File: config.mk
export PLATFORM = ihp-sg13g2
export DESIGN_NAME = sort4_cmp_ctrl
export DESIGN_NICKNAME = d
export VERILOG_FILES = /design/src/rtl/sort4_cmp_ctrl.sv
export SDC_FILE = /design/constraint.sdc
export NUM_CORES = 1
export LEC_CHECK = 0
export BUFFER_PORTS_ARGS = -buffer_cell sg13g2_buf_4
export CORE_MARGIN = 25
export CORE_UTILIZATION = 53
export CTS_CLUSTER_DIAMETER = 120
export DETAILED_ROUTE_END_ITERATION = 10
export PLACE_DENSITY = 0.78
export REMOVE_ABC_BUFFERS = 1
export SLEW_MARGIN = 20
export SYNTH_ARGS = -nofsm -noshare
export SYNTH_HDL_FRONTEND = slang
export SYNTH_SLANG_ARGS = --single-unit
File: constraint.sdc
create_clock -name clk -period 1.3 [get_ports clk]
set_clock_uncertainty 0.2 [all_clocks]
set_input_delay 0.13 -clock clk [delete_from_list [all_inputs] [get_ports clk]]
set_output_delay 0.13 -clock clk [all_outputs]
set_load 0.005 [all_outputs]
File: src/rtl/sort4_cmp_ctrl.sv
// Burst bubble-sort engine: captures N samples, sorts them ascending using an
// external combinational comparator, then streams them out with valid/ready.
module sort4_cmp_ctrl #(
    parameter int N = 4,
    parameter int W = 5
) (
    input  logic         clk,
    input  logic         rst_n,
    input  logic         in_valid,
    input  logic [W-1:0] in_data,
    output logic         in_ready,
    output logic         out_valid,
    output logic [W-1:0] out_data,
    input  logic         out_ready,
    output logic [W-1:0] cmp_a,
    output logic [W-1:0] cmp_b,
    input  logic         cmp_g,
    input  logic         cmp_l,
    input  logic         cmp_e,
    output logic         busy,
    output logic         cmp_err,
    output logic [1:0]   state_dbg
);
    // Handshakes: a transfer happens on a rising edge where valid && ready are
    // both high; valid never depends on ready, and data is held while stalled.

    localparam int IW = (N > 1) ? $clog2(N) : 1;
    localparam logic [IW-1:0] LAST_ENTRY = IW'(N - 1);
    localparam logic [IW-1:0] LAST_CMP   = IW'(N - 2);

    typedef enum logic [1:0] {
        LOAD  = 2'd0,
        SORT  = 2'd1,
        DRAIN = 2'd2
    } state_t;

    state_t        state;
    state_t        state_nxt;
    logic [W-1:0]  mem [N];
    logic [IW-1:0] wr_idx;
    logic [IW-1:0] rd_idx;
    logic [IW-1:0] idx;
    logic [IW-1:0] pass;
    logic [IW-1:0] idx_p1;
    logic          cmp_ok;
    logic          do_swap;

    assign idx_p1    = idx + IW'(1);
    assign state_dbg = state;

    // A result that is not exactly one-hot is flagged and never causes a swap.
    assign cmp_ok  = $onehot({cmp_g, cmp_l, cmp_e});
    assign do_swap = (state == SORT) && cmp_ok && cmp_g;

    always_ff @(posedge clk or negedge rst_n) begin
        if (!rst_n) begin
            state <= LOAD;
        end else begin
            state <= state_nxt;
        end
    end

    always_comb begin
        state_nxt = state;
        in_ready  = 1'b0;
        out_valid = 1'b0;
        out_data  = '0;
        cmp_a     = '0;
        cmp_b     = '0;
        busy      = 1'b0;
        case (state)
            LOAD: begin
                in_ready = 1'b1;
                if (in_valid && (wr_idx == LAST_ENTRY)) begin
                    state_nxt = SORT;
                end
            end
            SORT: begin
                busy  = 1'b1;
                cmp_a = mem[idx];
                cmp_b = mem[idx_p1];
                if ((idx == LAST_CMP) && (pass == LAST_CMP)) begin
                    state_nxt = DRAIN;
                end
            end
            DRAIN: begin
                busy      = 1'b1;
                out_valid = 1'b1;
                out_data  = mem[rd_idx];
                if (out_ready && (rd_idx == LAST_ENTRY)) begin
                    state_nxt = LOAD;
                end
            end
            default: begin
                state_nxt = LOAD;
            end
        endcase
    end

    always_ff @(posedge clk or negedge rst_n) begin
        if (!rst_n) begin
            for (int i = 0; i < N; i++) begin
                mem[i] <= '0;
            end
            wr_idx  <= '0;
            rd_idx  <= '0;
            idx     <= '0;
            pass    <= '0;
            cmp_err <= 1'b0;
        end else begin
            case (state)
                LOAD: begin
                    if (in_valid) begin
                        mem[wr_idx] <= in_data;
                        wr_idx      <= (wr_idx == LAST_ENTRY) ? '0 : wr_idx + IW'(1);
                    end
                end
                SORT: begin
                    if (!cmp_ok) begin
                        cmp_err <= 1'b1;
                    end
                    if (do_swap) begin
                        mem[idx]    <= cmp_b;
                        mem[idx_p1] <= cmp_a;
                    end
                    // Fixed schedule: (N-1) passes of (N-1) compares, no early exit.
                    if (idx == LAST_CMP) begin
                        idx  <= '0;
                        pass <= (pass == LAST_CMP) ? '0 : pass + IW'(1);
                    end else begin
                        idx <= idx_p1;
                    end
                end
                DRAIN: begin
                    if (out_ready) begin
                        rd_idx <= (rd_idx == LAST_ENTRY) ? '0 : rd_idx + IW'(1);
                    end
                end
                default: begin
                end
            endcase
        end
    end

endmodule

== Word-level counts from Yosys, hierarchy flattened ==
Index checks and enable logic that the tools add are counted.

* Word-level logic and storage cells: 92
* Output and inout bits: 21
* Input bits: 12
* Register bits: 31

* Reductions and logical operators: 17
* Bitwise operators: 5
* Add/subtract/negate cells: 6
* Multiplexer cells: 35
* Order comparisons: 7
* Eq/ne operators: 12

{| class="wikitable"
|+ Operator list
! cell !! count
|-
| $bwmux 20 || 3
|-
| $mux 5 || 12
|-
| $mux 20 || 2
|-
| $pmux 20 s2 || 1
|-
| $bmux 5 s2 || 3
|-
| $demux 5 s2 || 3
|-
| $mux 2 || 7
|-
| $ge 3x3->1 const B || 4
|-
| $not 2->3 || 4
|-
| $eq 2x2->1 const B || 5
|-
| $lt 3x1->1 const B || 3
|-
| $add 2x1->2 const B || 4
|-
| $logic_and 1x1->1 || 8
|-
| $ne 2x2->1 const B || 4
|-
| $reduce_and 2->1 || 4
|-
| $pmux 2 s3 || 1
|-
| $reduce_and 3->1 || 2
|-
| $eq 2x1->1 const B || 2
|-
| $mux 1 || 3
|-
| $add 1x1->2 || 1
|-
| $add 2x1->2 || 1
|-
| $logic_not 2->1 || 1
|-
| $ne 2x1->1 const B || 1
|-
| $reduce_bool 2->1 || 1
|-
| 2 further kinds || 2
|}

== Logic depth before layout (Yosys ltp) ==
Gate-level depths: netlist (run 1).

* Depth after elaboration: 10
* Mapped depth: 7

== Worst setup path after synthesis (run 1) ==
Ideal clock, no wire load.

* Path kind: reg2out
* Start point: register idx[0]
* End point: output cmp_a[0]
* Data arrival time: 925 ps
* Cell stages (with the launch flop): 5
* Slack: 45 ps
* Path through: dfrbpq_1 buf_2 buf_2 mux4_1 and2_1

* Cells in the longest elaborated chain, start to end: 5

{| class="wikitable"
|+ RTL lines
! item !! RTL line !! text
|-
| start, declared || 42 || <nowiki>logic [IW-1:0] idx;</nowiki>
|-
| start signal, assigned || 131 || <nowiki>idx <= idx_p1;</nowiki>
|-
| $not 2->3 (implied by the code) || 80 || <nowiki>cmp_a = mem[idx];</nowiki>
|-
| $bmux 5 s2 || 80 ||
|-
| $mux 5 (implied by the code) (2 in series) || 80 ||
|-
| $mux 5 || 71 || <nowiki>case (state)</nowiki>
|-
| end, declared || 15 || <nowiki>output logic [W-1:0] cmp_a,</nowiki>
|}

No other way between the ends. The select of a mux whose other input is x is not followed.

== Worst setup path after layout (run 1) ==
* Start point: register state[0], in the netlist state_dbg[0]
* End point: register mem[4] (netlist bit)

* Cells in the longest elaborated chain, start to end: 6
* Elaborated cells on any way between the ends: 14
* Classes of those cells: eq/ne: 3; mux: 6; reduce/logical: 5

{| class="wikitable"
|+ RTL lines
! item !! RTL line !! text
|-
| start, declared || 37 || <nowiki>state_t state;</nowiki>
|-
| start signal, assigned || 59 || <nowiki>state <= state_nxt;</nowiki>
|-
| $eq 2x1->1 || 53, 71, 111 ||
|-
| $mux 5 || 71 ||
|-
| $bwmux 20 || 123 || <nowiki>mem[idx] <= cmp_b;</nowiki>
|-
| $bwmux 20 || 124 || <nowiki>mem[idx_p1] <= cmp_a;</nowiki>
|-
| $mux 20 || 122 || <nowiki>if (do_swap) begin</nowiki>
|-
| $pmux 20 s2 || 111 || <nowiki>case (state)</nowiki>
|-
| end signal, assigned by index || 114 || <nowiki>mem[wr_idx] <= in_data;</nowiki>
|-
| end signal, assigned by index || 123 ||
|-
| end signal, assigned by index || 124 ||
|-
| end, declared || 39 || <nowiki>logic [W-1:0] mem [N];</nowiki>
|}

Several ways; a longest one is shown, not always the timed one. The select of a mux whose other input is x is not followed.
A chain may end at the register's enable or synchronous reset.

==> impl_metrics.tcl, run 1 <==
set metrics [dict create \
    dp_slack_ns 0.0107 \
    clkSlewWorstSetupHoldPaths_ns 0.04 \
    track_usage 0.0722 \
    grt.overflow.total 0 \
    yosysUniqueCellTypes 24 \
    viasPerCell 6.80 \
    wl_metal2_um 4770 \
    drt_wl_total_um 10000 \
    relSlewSlack 0.903 \
    diodes 0 \
    cts_tree "done" \
    cts_root_buf "buf_4" \
    fin_nets 333 \
    yosys.area_share.simple 0.152 \
    synthMuxAreaShare 0.247 \
    comb_power_share 0.552 \
    ir_drop_mv 13.5 \
    fin_crit_sh 1.02 \
    synth_area_mm2 0.00386 \
    hold_viol 1 \
    drv_fanout 0 \
    dp_hpwl_um 6530 \
    antenna_left 0 \
    p_seq_frac 0.365 \
    placed_area_mm2 0.00461 \
    antenna_found_initial 0 \
    p_sw_uw 1770 \
    via_count 2176 \
    die_area_mm2 0.0183 \
    numCtsBuffers 9 \
    worstPathRequired_ns 1.20 \
    wl_metal4_um 1140 \
    dr.pass1.iters 4 \
    cell_internal_pwr_uw 4050 \
    ys_ff_latch 31 \
    tapCellCount 0 \
    die_w_um 135 \
    rows 22 \
    switching_share 0.304 \
    yosysTopAreaCell "dfrbpq_1" \
    final_cell_area_mm2 0.00545 \
    leakagePower_uw 0.155 \
    cts_sinks 31 \
    synthCells 214 \
    die_h_um 135 \
    rsz0062_at_grt "true" \
    start_kind "flop" \
    min_period_ns 1.32 \
    numPlacedInstances 276 \
    cts.path.max_buffers 2 \
    top_layer_used "Metal4" \
    worst_pin_slew_ns 0.242 \
    utilization 0.776 \
    synth.area.top_cells "dfrbpq_1 39%, mux4_1 15%, mux2_1 9.9%" \
    pwr-share-clk 0.082 \
    initialDrtViolationCount 125 \
    synth.yosys.seq_area_share 0.393 \
    drc_errors 0 \
    cellPowerDensity_mw_per_mm2 1070 \
    yosysTopAreaCellShare 0.393 \
    final.setup.tns_ns -0.158 \
    setup_ws_ns -0.0209 \
    synth_comb_area_leader "multiplexers" \
    drive_gt1_frac 0.316 \
    synth-compound-area-share 0.145 \
    critPathMaxFanout 4 \
    violations "negative hold slack, negative setup slack" \
    final-max-slew-violation-count 0 \
    setup_viol 18 \
    numPortBuffers 32 \
    insertion_delay_ns 0.22 \
    hold_slack_ns -0.0130 \
    fmax_mhz 757 \
    crit_type "reg2reg" \
    syn_avg_cell_area_um2 18.0 \
    area_growth_pct 41.3 \
    wl_per_cell_um 31.4 \
    coreArea_mm2 0.00703 \
    maxCapViolCount 0 \
    htree_levels 3 \
    gp_routability_congestion 0.528 \
    start_util 0.550 \
    synth_xor_area_frac 0.0188 \
    min_path_type "in2reg" \
    ioPinCount 33 \
    arrival_ns 1.22 \
    outcome "finished with violations" \
    grt_pass1_wl_um 14400 \
    crit_path_end_kind "flop" \
    ys_warn_count 1 \
    grt_pass1_vias 2064 \
    grt_max_degree 9 \
    instances_no_fill 320 \
    wl_metal3_um 4120 \
]
[stage by stage]
stage          hold slack [ns]  total power [µW]
2_1_floorplan           0.0270              3580
3_3_place_gp            0.0774              4470
3_5_place_dp            0.0804              4530
4_1_cts                 -0.105              5440
5_1_grt               -0.00999              6090
6_report               -0.0130              5820
[critical path: stages, from the launching register on]
cell      delay (ns)
dfrbpq_2        0.20
nor2b_2         0.14
buf_8           0.11
buf_2           0.09
and2_2          0.12
nor2_2          0.05
nor2_2          0.11
mux2_1          0.19
[Yosys cell counts]
| library cell | instances |
|---|---|
| a21o_1 | 9 |
| a22oi_1 | 20 |
| nand3_1 | 3 |
| nor2b_1 | 4 |
| inv_1 | 11 |
| nand3b_1 | 2 |
| buf_1 | 6 |
| and2_1 | 17 |
| nor3_1 | 4 |
| nand2b_1 | 6 |
| a21oi_1 | 4 |
| mux2_1 | 21 |
| dfrbpq_1 | 31 |
| buf_2 | 6 |
| or2_1 | 1 |
| xor2_1 | 1 |
| nand2_1 | 11 |
| nor2_1 | 9 |
| nor3_2 | 4 |
| xnor2_1 | 4 |
| o21ai_1 | 21 |
| buf_4 | 1 |
| mux4_1 | 15 |
| nor2_2 | 3 |
[registers in the layout (all words and copies together), names as in the netlist]
signal / cells
mem: 20
idx: 2
pass: 2
rd_idx: 2
state_dbg: 2
wr_idx: 2
cmp_err: 1
[metal layers]
| metal | global-route usage | vias to the layer above |
|---|---|---|
| Metal4 | 0.00566 | 0 |
| Metal2 | 0.191 | 1003 |
| Metal3 | 0.104 | 131 |
| Metal1 | - | 1042 |
| Metal5 | 0 | - |
[power by group through the flow]
stage | clock network (µW) | logic (µW) | registers, µW
final | 479 | 3210 | 2130
after detailed placement | 0 | 2430 | 2100
after floorplan | 0 | 1440 | 2140
after global placement | 0 | 2390 | 2080
after global routing | 532 | 3390 | 2170
after CTS | 483 | 2850 | 2100
[cells by family after synthesis]
group,after synthesis
AND/OR/NAND/NOR,64
buffers and inverters,24
AO/OA/AOI/OAI,54
flip-flops,31
XOR/XNOR,5
multiplexers,36
[what timing repair did]
item,4_1_cts,5_1_grt
pin swaps,8,16
setup buffers,14,12
hold buffers,8,1
resized for setup,26,30
endpoints found under the setup margin,19,35
hold endpoints to repair,22,2
cloned,0,0
[final cells by class]
type,count,area [µm²]
multi-input cells,159,2220
repair buffers,109,1520
clock inverters,1,5.44
flip-flops and latches,31,1530
fillers,260,1570
inverters,11,59.9
clock buffers,9,131
[cell usage in the layout, fill, tap and decap left out]
cell and instances:
a21o_1 9, a21oi_1 2, a21oi_2 2, a22oi_1 20
and2_1 15, and2_2 2, buf_1 30, buf_16 3
buf_2 19, buf_4 41, buf_8 16, dfrbpq_1 26
dfrbpq_2 5, dlygate4sd3_1 9, inv_1 12, mux2_1 21
mux4_1 15, nand2_1 10, nand2_2 1, nand2b_1 5
nand2b_2 1, nand3_1 3, nand3b_1 2, nor2_1 8
nor2_2 4, nor2b_1 3, nor2b_2 1, nor3_1 2
nor3_2 6, o21ai_1 21, or2_1 1, xnor2_1 4
xor2_1 1
[final timing paths]
kind                         startpoint           end  slack (ns)  depth (start not counted)
hold reg to reg                 cmp_err       cmp_err        0.09                          1
hold / removal                 in_valid  state_dbg[0]       -0.01                          5
setup reg to reg           state_dbg[0]        mem[4]       -0.02                          7
max in group asynchronous         rst_n        mem[7]        0.31                          3
setup / recovery           state_dbg[0]        mem[4]       -0.02                          7
min in group asynchronous         rst_n        idx[0]        0.29                          2
Note: power is estimated with default switching activity, not from simulation.
==> run 2, diff against run 1 <==
--- a/config.mk
+++ b/config.mk
@@ -6,11 +6,13 @@
 export NUM_CORES = 1
 export LEC_CHECK = 0
 export BUFFER_PORTS_ARGS = -buffer_cell sg13g2_buf_4
+export CAP_MARGIN = 20
 export CORE_MARGIN = 25
-export CORE_UTILIZATION = 53
+export CORE_UTILIZATION = 58
 export CTS_CLUSTER_DIAMETER = 120
+export CTS_CLUSTER_SIZE = 5
 export DETAILED_ROUTE_END_ITERATION = 10
-export PLACE_DENSITY = 0.78
+export PLACE_DENSITY = 0.82
 export REMOVE_ABC_BUFFERS = 1
 export SLEW_MARGIN = 20
 export SYNTH_ARGS = -nofsm -noshare
==> constraint.sdc (replaced) <==
create_clock -name clk -period 1.25 [get_ports clk]
set_clock_uncertainty 0.2 [all_clocks]
set_input_delay 0.125 -clock clk [delete_from_list [all_inputs] [get_ports clk]]
set_output_delay 0.125 -clock clk [all_outputs]
set_load 0.005 [all_outputs]
==> impl_metrics.tcl, run 2 (same netlist as run 1, synthesis figures left out) <==
set metrics [dict create \
    coreArea_mm2 0.00644 \
    drive_gt1_frac 0.292 \
    crit_path_end_kind "flop" \
    largest_reg_flops 20 \
    htree_levels 3 \
    ir_drop_mv 12.5 \
    dr.pass1.iters 5 \
    layout_common_cells "45 x buf_4, 35 x buf_1, 28 x dfrbpq_1, 21 x o21ai_1, 21 x mux2_1" \
    numPortBuffers 32 \
    p_seq_frac 0.381 \
    diodes 0 \
    final_cell_area_mm2 0.00537 \
    hold_viol 0 \
    rr_worst_depth 7 \
    numCtsBuffers 9 \
    dp_slack_ns -0.0736 \
    drt_wl_total_um 9180 \
    maxCapViolCount 0 \
    initialDrtViolationCount 165 \
    r2r_start "state_dbg[0]" \
    tapCellCount 0 \
    min_period_ns 1.30 \
    hold_end "cmp_err" \
    cellPowerDensity_mw_per_mm2 1070 \
    critPathMaxFanout 4 \
    dp_hpwl_um 6430 \
    r2r_slack_ns -0.05 \
    grt_max_degree 9 \
    crit_type "reg2reg" \
    fillCellCount 219 \
    rows 21 \
    rsz0062_at_grt "true" \
    insertion_delay_ns 0.22 \
    grt.overflow.total 0 \
    min_path_type "in2reg" \
    cts_tree "done" \
    die_w_um 132 \
    fin_crit_sh 1.04 \
    final-max-slew-violation-count 0 \
    leakagePower_uw 0.122 \
    worst_pin_slew_ns 0.245 \
    switching_share 0.300 \
    p_sw_uw 1720 \
    pwr-share-clk 0.085 \
    cts_sinks 31 \
    grt_pass1_wl_um 14200 \
    fin_nets 332 \
    final.setup.tns_ns -1.01 \
    regMostFlops "mem" \
    start_kind "flop" \
    r2r-end "mem[1]" \
    antenna_left 0 \
    setup_ws_ns -0.0503 \
    drc_errors 0 \
    hold_slack_ns 0.0300 \
    cell_internal_pwr_uw 4010 \
    viasPerCell 6.58 \
    setup_viol 35 \
    die_h_um 132 \
    grt_pass1_vias 2094 \
    worstPathRequired_ns 1.15 \
    area_growth_pct 39.1 \
    hold_depth 4 \
    via_count 2098 \
    clkSlewWorstSetupHoldPaths_ns 0.04 \
    start_util 0.600 \
    final_common_cell "buf_4" \
    outcome "finished with violations" \
    die_area_mm2 0.0173 \
    violations "negative setup slack" \
    gp_routability_congestion 0.498 \
    ioPinCount 33 \
    hp-start "cmp_g" \
    placed_area_mm2 0.00462 \
    fmax_mhz 769 \
    antenna_found_initial 0 \
    cts_root_buf "buf_4" \
    arrival_ns 1.20 \
    relSlewSlack 0.902 \
    drv_fanout 0 \
    utilization 0.834 \
    wl_per_cell_um 28.8 \
    cts.path.max_buffers 2 \
    comb_power_share 0.534 \
    track_usage 0.0728 \
]
[run 2: cell types whose count changed in the layout (fill, tap and decap cells not counted), sizes merged]
| cell | change |
|---|---|
| buf | -1 |
[run 2: what timing repair did]
action	4_1_cts	5_1_grt
pin swaps	15	6
hold buffers	9	0
setup endpoints to repair	37	39
hold endpoints to repair	22	0
gates resized for setup	35	14
setup buffers	20	6
cloned	0	0
[run 2: critical path, cell delays in order (launching register included)]
cell      delay [ns]
dfrbpq_2        0.20
buf_8           0.08
buf_1           0.07
nand2b_2        0.10
a21o_1          0.15
buf_2           0.10
nor2_2          0.11
mux2_1          0.18
[run 2: worst max path at each step]
stage | from | cells after the start | endpoint | slack, ns
after CTS | state_dbg[0] | 6 | out_data[4] | -0.06
after floorplan | idx[0] | 5 | mem[16] | -0.43
final | state_dbg[0] | 7 | mem[1] | -0.05
after global routing | state_dbg[0] | 6 | out_data[4] | -0.12
after detailed placement | state_dbg[1] | 6 | mem[14] | -0.07
after global placement | state_dbg[1] | 6 | mem[10] | -0.07
[run 2: through the flow]
step	total power [µW]	cells
final	5730	319
after global routing	6050	319
after floorplan	3720	201
after global placement	4610	277
after detailed placement	4690	277
after CTS	5500	315
[run 2: area by class of cell]
class                      instances  area (µm²)  area share
timing repair buffer             108        1430       0.267
clock inverter                     1        5.44     0.00101
clock buffer                       9         131      0.0243
multi-input combinational        159        2220       0.413
sequential                        31        1520       0.284
inverter                          11        59.9      0.0112
[run 2: power by group through the flow]
| stage | registers (µW) | clock network [µW] | logic, µW |
|---|---|---|---|
| final | 2180 | 489 | 3060 |
| after global routing | 2220 | 550 | 3270 |
| after CTS | 2160 | 500 | 2830 |
| after detailed placement | 2180 | 0 | 2510 |
| after global placement | 2150 | 0 | 2460 |
| after floorplan | 2220 | 0 | 1500 |
[run 2: per-layer routing]
layer	vias to the layer above	track usage	routed length, µm
Metal4	0	0.00291	834
Metal2	941	0.195	4530
Metal5	-	0	0
Metal1	1040	-	-
Metal3	117	0.105	3810
==> run 3, diff against run 2 <==
--- a/config.mk
+++ b/config.mk
@@ -5,14 +5,15 @@
 export SDC_FILE = /design/constraint.sdc
 export NUM_CORES = 1
 export LEC_CHECK = 0
+export ABC_AREA = 1
 export BUFFER_PORTS_ARGS = -buffer_cell sg13g2_buf_4
 export CAP_MARGIN = 20
 export CORE_MARGIN = 25
-export CORE_UTILIZATION = 58
+export CORE_UTILIZATION = 64
 export CTS_CLUSTER_DIAMETER = 120
 export CTS_CLUSTER_SIZE = 5
 export DETAILED_ROUTE_END_ITERATION = 10
-export PLACE_DENSITY = 0.82
+export PLACE_DENSITY = 0.87
 export REMOVE_ABC_BUFFERS = 1
 export SLEW_MARGIN = 20
 export SYNTH_ARGS = -nofsm -noshare
==> constraint.sdc (replaced) <==
create_clock -name clk -period 1.6 [get_ports clk]
set_clock_uncertainty 0.2 [all_clocks]
set_input_delay 0.16 -clock clk [delete_from_list [all_inputs] [get_ports clk]]
set_output_delay 0.16 -clock clk [all_outputs]
set_load 0.005 [all_outputs]
==> impl_metrics.tcl, run 3 <==
set metrics [dict create \
    numPortBuffers 32 \
    start_kind "flop" \
    drc_errors 0 \
    final-max-slew-violation-count 0 \
    antenna_left 0 \
    drt_wl_total_um 11500 \
    dp_hpwl_um 8770 \
    endpoint "cmp_b[0]" \
    setup_viol 0 \
    clkSlewWorstSetupHoldPaths_ns 0.04 \
    rows 22 \
    worstPathRequired_ns 1.24 \
    track_usage 0.0878 \
    via_count 2997 \
    maxCapViolCount 0 \
    diodes 0 \
    numCtsBuffers 9 \
    largest_reg_flops 20 \
    synth_xor_area_frac 0.0126 \
    finalPower_uw 4880 \
    yosysUniqueCellTypes 26 \
    yosysTopAreaCellShare 0.329 \
    cts.path.max_buffers 2 \
    crit_type "reg2out" \
    worst_pin_slew_ns 0.294 \
    critPathMaxFanout 8 \
    switching_share 0.426 \
    p_sw_uw 2080 \
    arrival_ns 1.17 \
    area_growth_pct 19.1 \
    grt_max_degree 9 \
    ys.flop_type "dfrbpq_1" \
    antenna_found_initial 0 \
    r2r_start "state_dbg[0]" \
    min_path_type "in2reg" \
    cts_root_buf "buf_4" \
    synth-compound-area-share 0.122 \
    cts_sinks 31 \
    comb_power_share 0.544 \
    die_w_um 135 \
    grt.overflow.total 0 \
    cts_tree "done" \
    final_cell_area_mm2 0.00550 \
    synth_comb_area_leader "simple AND/OR/NAND/NOR gates" \
    synth.yosys.seq_area_share 0.329 \
    insertion_delay_ns 0.23 \
    pwr-share-clk 0.081 \
    p_seq_frac 0.375 \
    yosysTopAreaCell "dfrbpq_1" \
    die_h_um 135 \
    synthCells 400 \
    fin_nets 486 \
    cellPowerDensity_mw_per_mm2 888 \
    yosysMostFrequentCell "nand2_1" \
    fmax_mhz 654 \
    placed_area_mm2 0.00508 \
    r2r-end "mem[10]" \
    grt_pass1_vias 2816 \
    viasPerCell 6.34 \
    relSlewSlack 0.883 \
    regMostFlops "mem" \
    syn_avg_cell_area_um2 11.5 \
    synthMuxAreaShare 0 \
    critPathLaunch "idx[0]" \
    die_area_mm2 0.0182 \
    wl_per_cell_um 24.2 \
    final_common_cell "nand2_1" \
    dr.pass1.iters 8 \
    tapCellCount 0 \
    outcome "complete, no violations" \
    grt_pass1_wl_um 17800 \
    ys_warn_count 1 \
    synth.area.top_cells "dfrbpq_1 33%, nand2_1 16%, nor2_1 11%" \
    coreArea_mm2 0.00703 \
    fin_crit_sh 0.955 \
    hold_depth 5 \
    rr_worst_depth 8 \
    hold_viol 0 \
    leakagePower_uw 0.130 \
    crit_path_end_kind "output pin" \
    ys_top_cells_by_count "101 x nand2_1, 72 x nor2_1, 35 x inv_1" \
    yosys.area_share.simple 0.442 \
    initialDrtViolationCount 244 \
    ir_drop_mv 10.0 \
    drv_fanout 0 \
    utilization 0.783 \
    ioPinCount 33 \
    min_period_ns 1.53 \
    ys_ff_latch 31 \
    cell_internal_pwr_uw 2810 \
    start_util 0.657 \
    r2r_slack_ns 0.14 \
    synth_area_mm2 0.00462 \
    gp_routability_congestion 0.496 \
    layout_common_cells "99 x nand2_1, 66 x nor2_1, 41 x buf_4, 35 x inv_1, 34 x nand3_1" \
    drive_gt1_frac 0.199 \
    htree_levels 3 \
    hold_slack_ns 0.0451 \
]
run 3: cell types whose count changed after synthesis, sizes merged, moves of 15 or more:
cell,delta
nand2,+97
nor2,+71
nand3,+31
inv,+30
mux2,-21
a21oi,+19
a22oi,-19
and2,-15
mux4,-15
run 3: worst min path at each step:
stage | slack [ns] | from | endpoint
floorplan | 0.06 | rst_n | cmp_err
global placement | 0.08 | cmp_err | cmp_err
detailed placement | 0.09 | cmp_err | cmp_err
CTS | 0.03 | in_data[4] | mem[14]
global route | 0.03 | in_data[4] | mem[14]
finish | 0.05 | in_data[4] | mem[19]
run 3: logic make-up (layout without fill, tap and decap cells):
family                 after synthesis  count (layout)
AND/OR/NAND/NOR                    254             254
AO/OA/AOI/OAI                       56              56
buffers and inverters               55             128
XOR/XNOR                             4               4
flip-flops                          31              31
run 3: worst max-delay path, stage by stage, from the launching register on:
cell,delay (ns)
dfrbpq_2,0.23
buf_8,0.10
nor2_2,0.07
buf_8,0.09
nand2_2,0.05
o21ai_1,0.06
nor2_1,0.10
nor2_2,0.12
buf_4,0.13
run 3: final cells by class:
cell class                 instances  area [µm²]
multi-input combinational        314        2690
fill                             327        1530
sequential                        31        1520
timing repair buffer              77         900
inverter                          41         247
clock buffer                       9         131
clock inverter                     1        5.44
run 3: power groups by stage:
stage | clock network [µW] | logic, µW | registers (µW)
3_3_place_gp | 0 | 2310 | 1810
5_1_grt | 437 | 2920 | 1870
2_1_floorplan | 0 | 1450 | 1760
4_1_cts | 401 | 2410 | 1820
3_5_place_dp | 0 | 2360 | 1820
6_report | 396 | 2660 | 1830
run 3: metrics by stage:
stage | setup WS (ns) | TNS [ns] | instances
after global placement | 0.122 | 0 | 444
after detailed placement | 0.0956 | 0 | 444
after global routing | -0.00943 | -0.0177 | 473
after floorplan | -0.0720 | -0.536 | 386
final | 0.0714 | 0 | 473
after CTS | 0.0175 | 0 | 462
run 3: what timing repair did:
item	4_1_cts	5_1_grt
gates resized for setup	5	19
setup buffers	3	11
pin swaps	2	6
endpoints found under the hold margin	10	0
endpoints found under the setup margin	7	22
hold buffers	5	0
run 3: per-layer routing:
metal,track usage,wire [µm],vias to the layer above
Metal3,0.146,5190,206
Metal4,0.00232,895,3
Metal5,0,10,-
Metal2,0.211,5370,1337
Metal1,-,-,1451
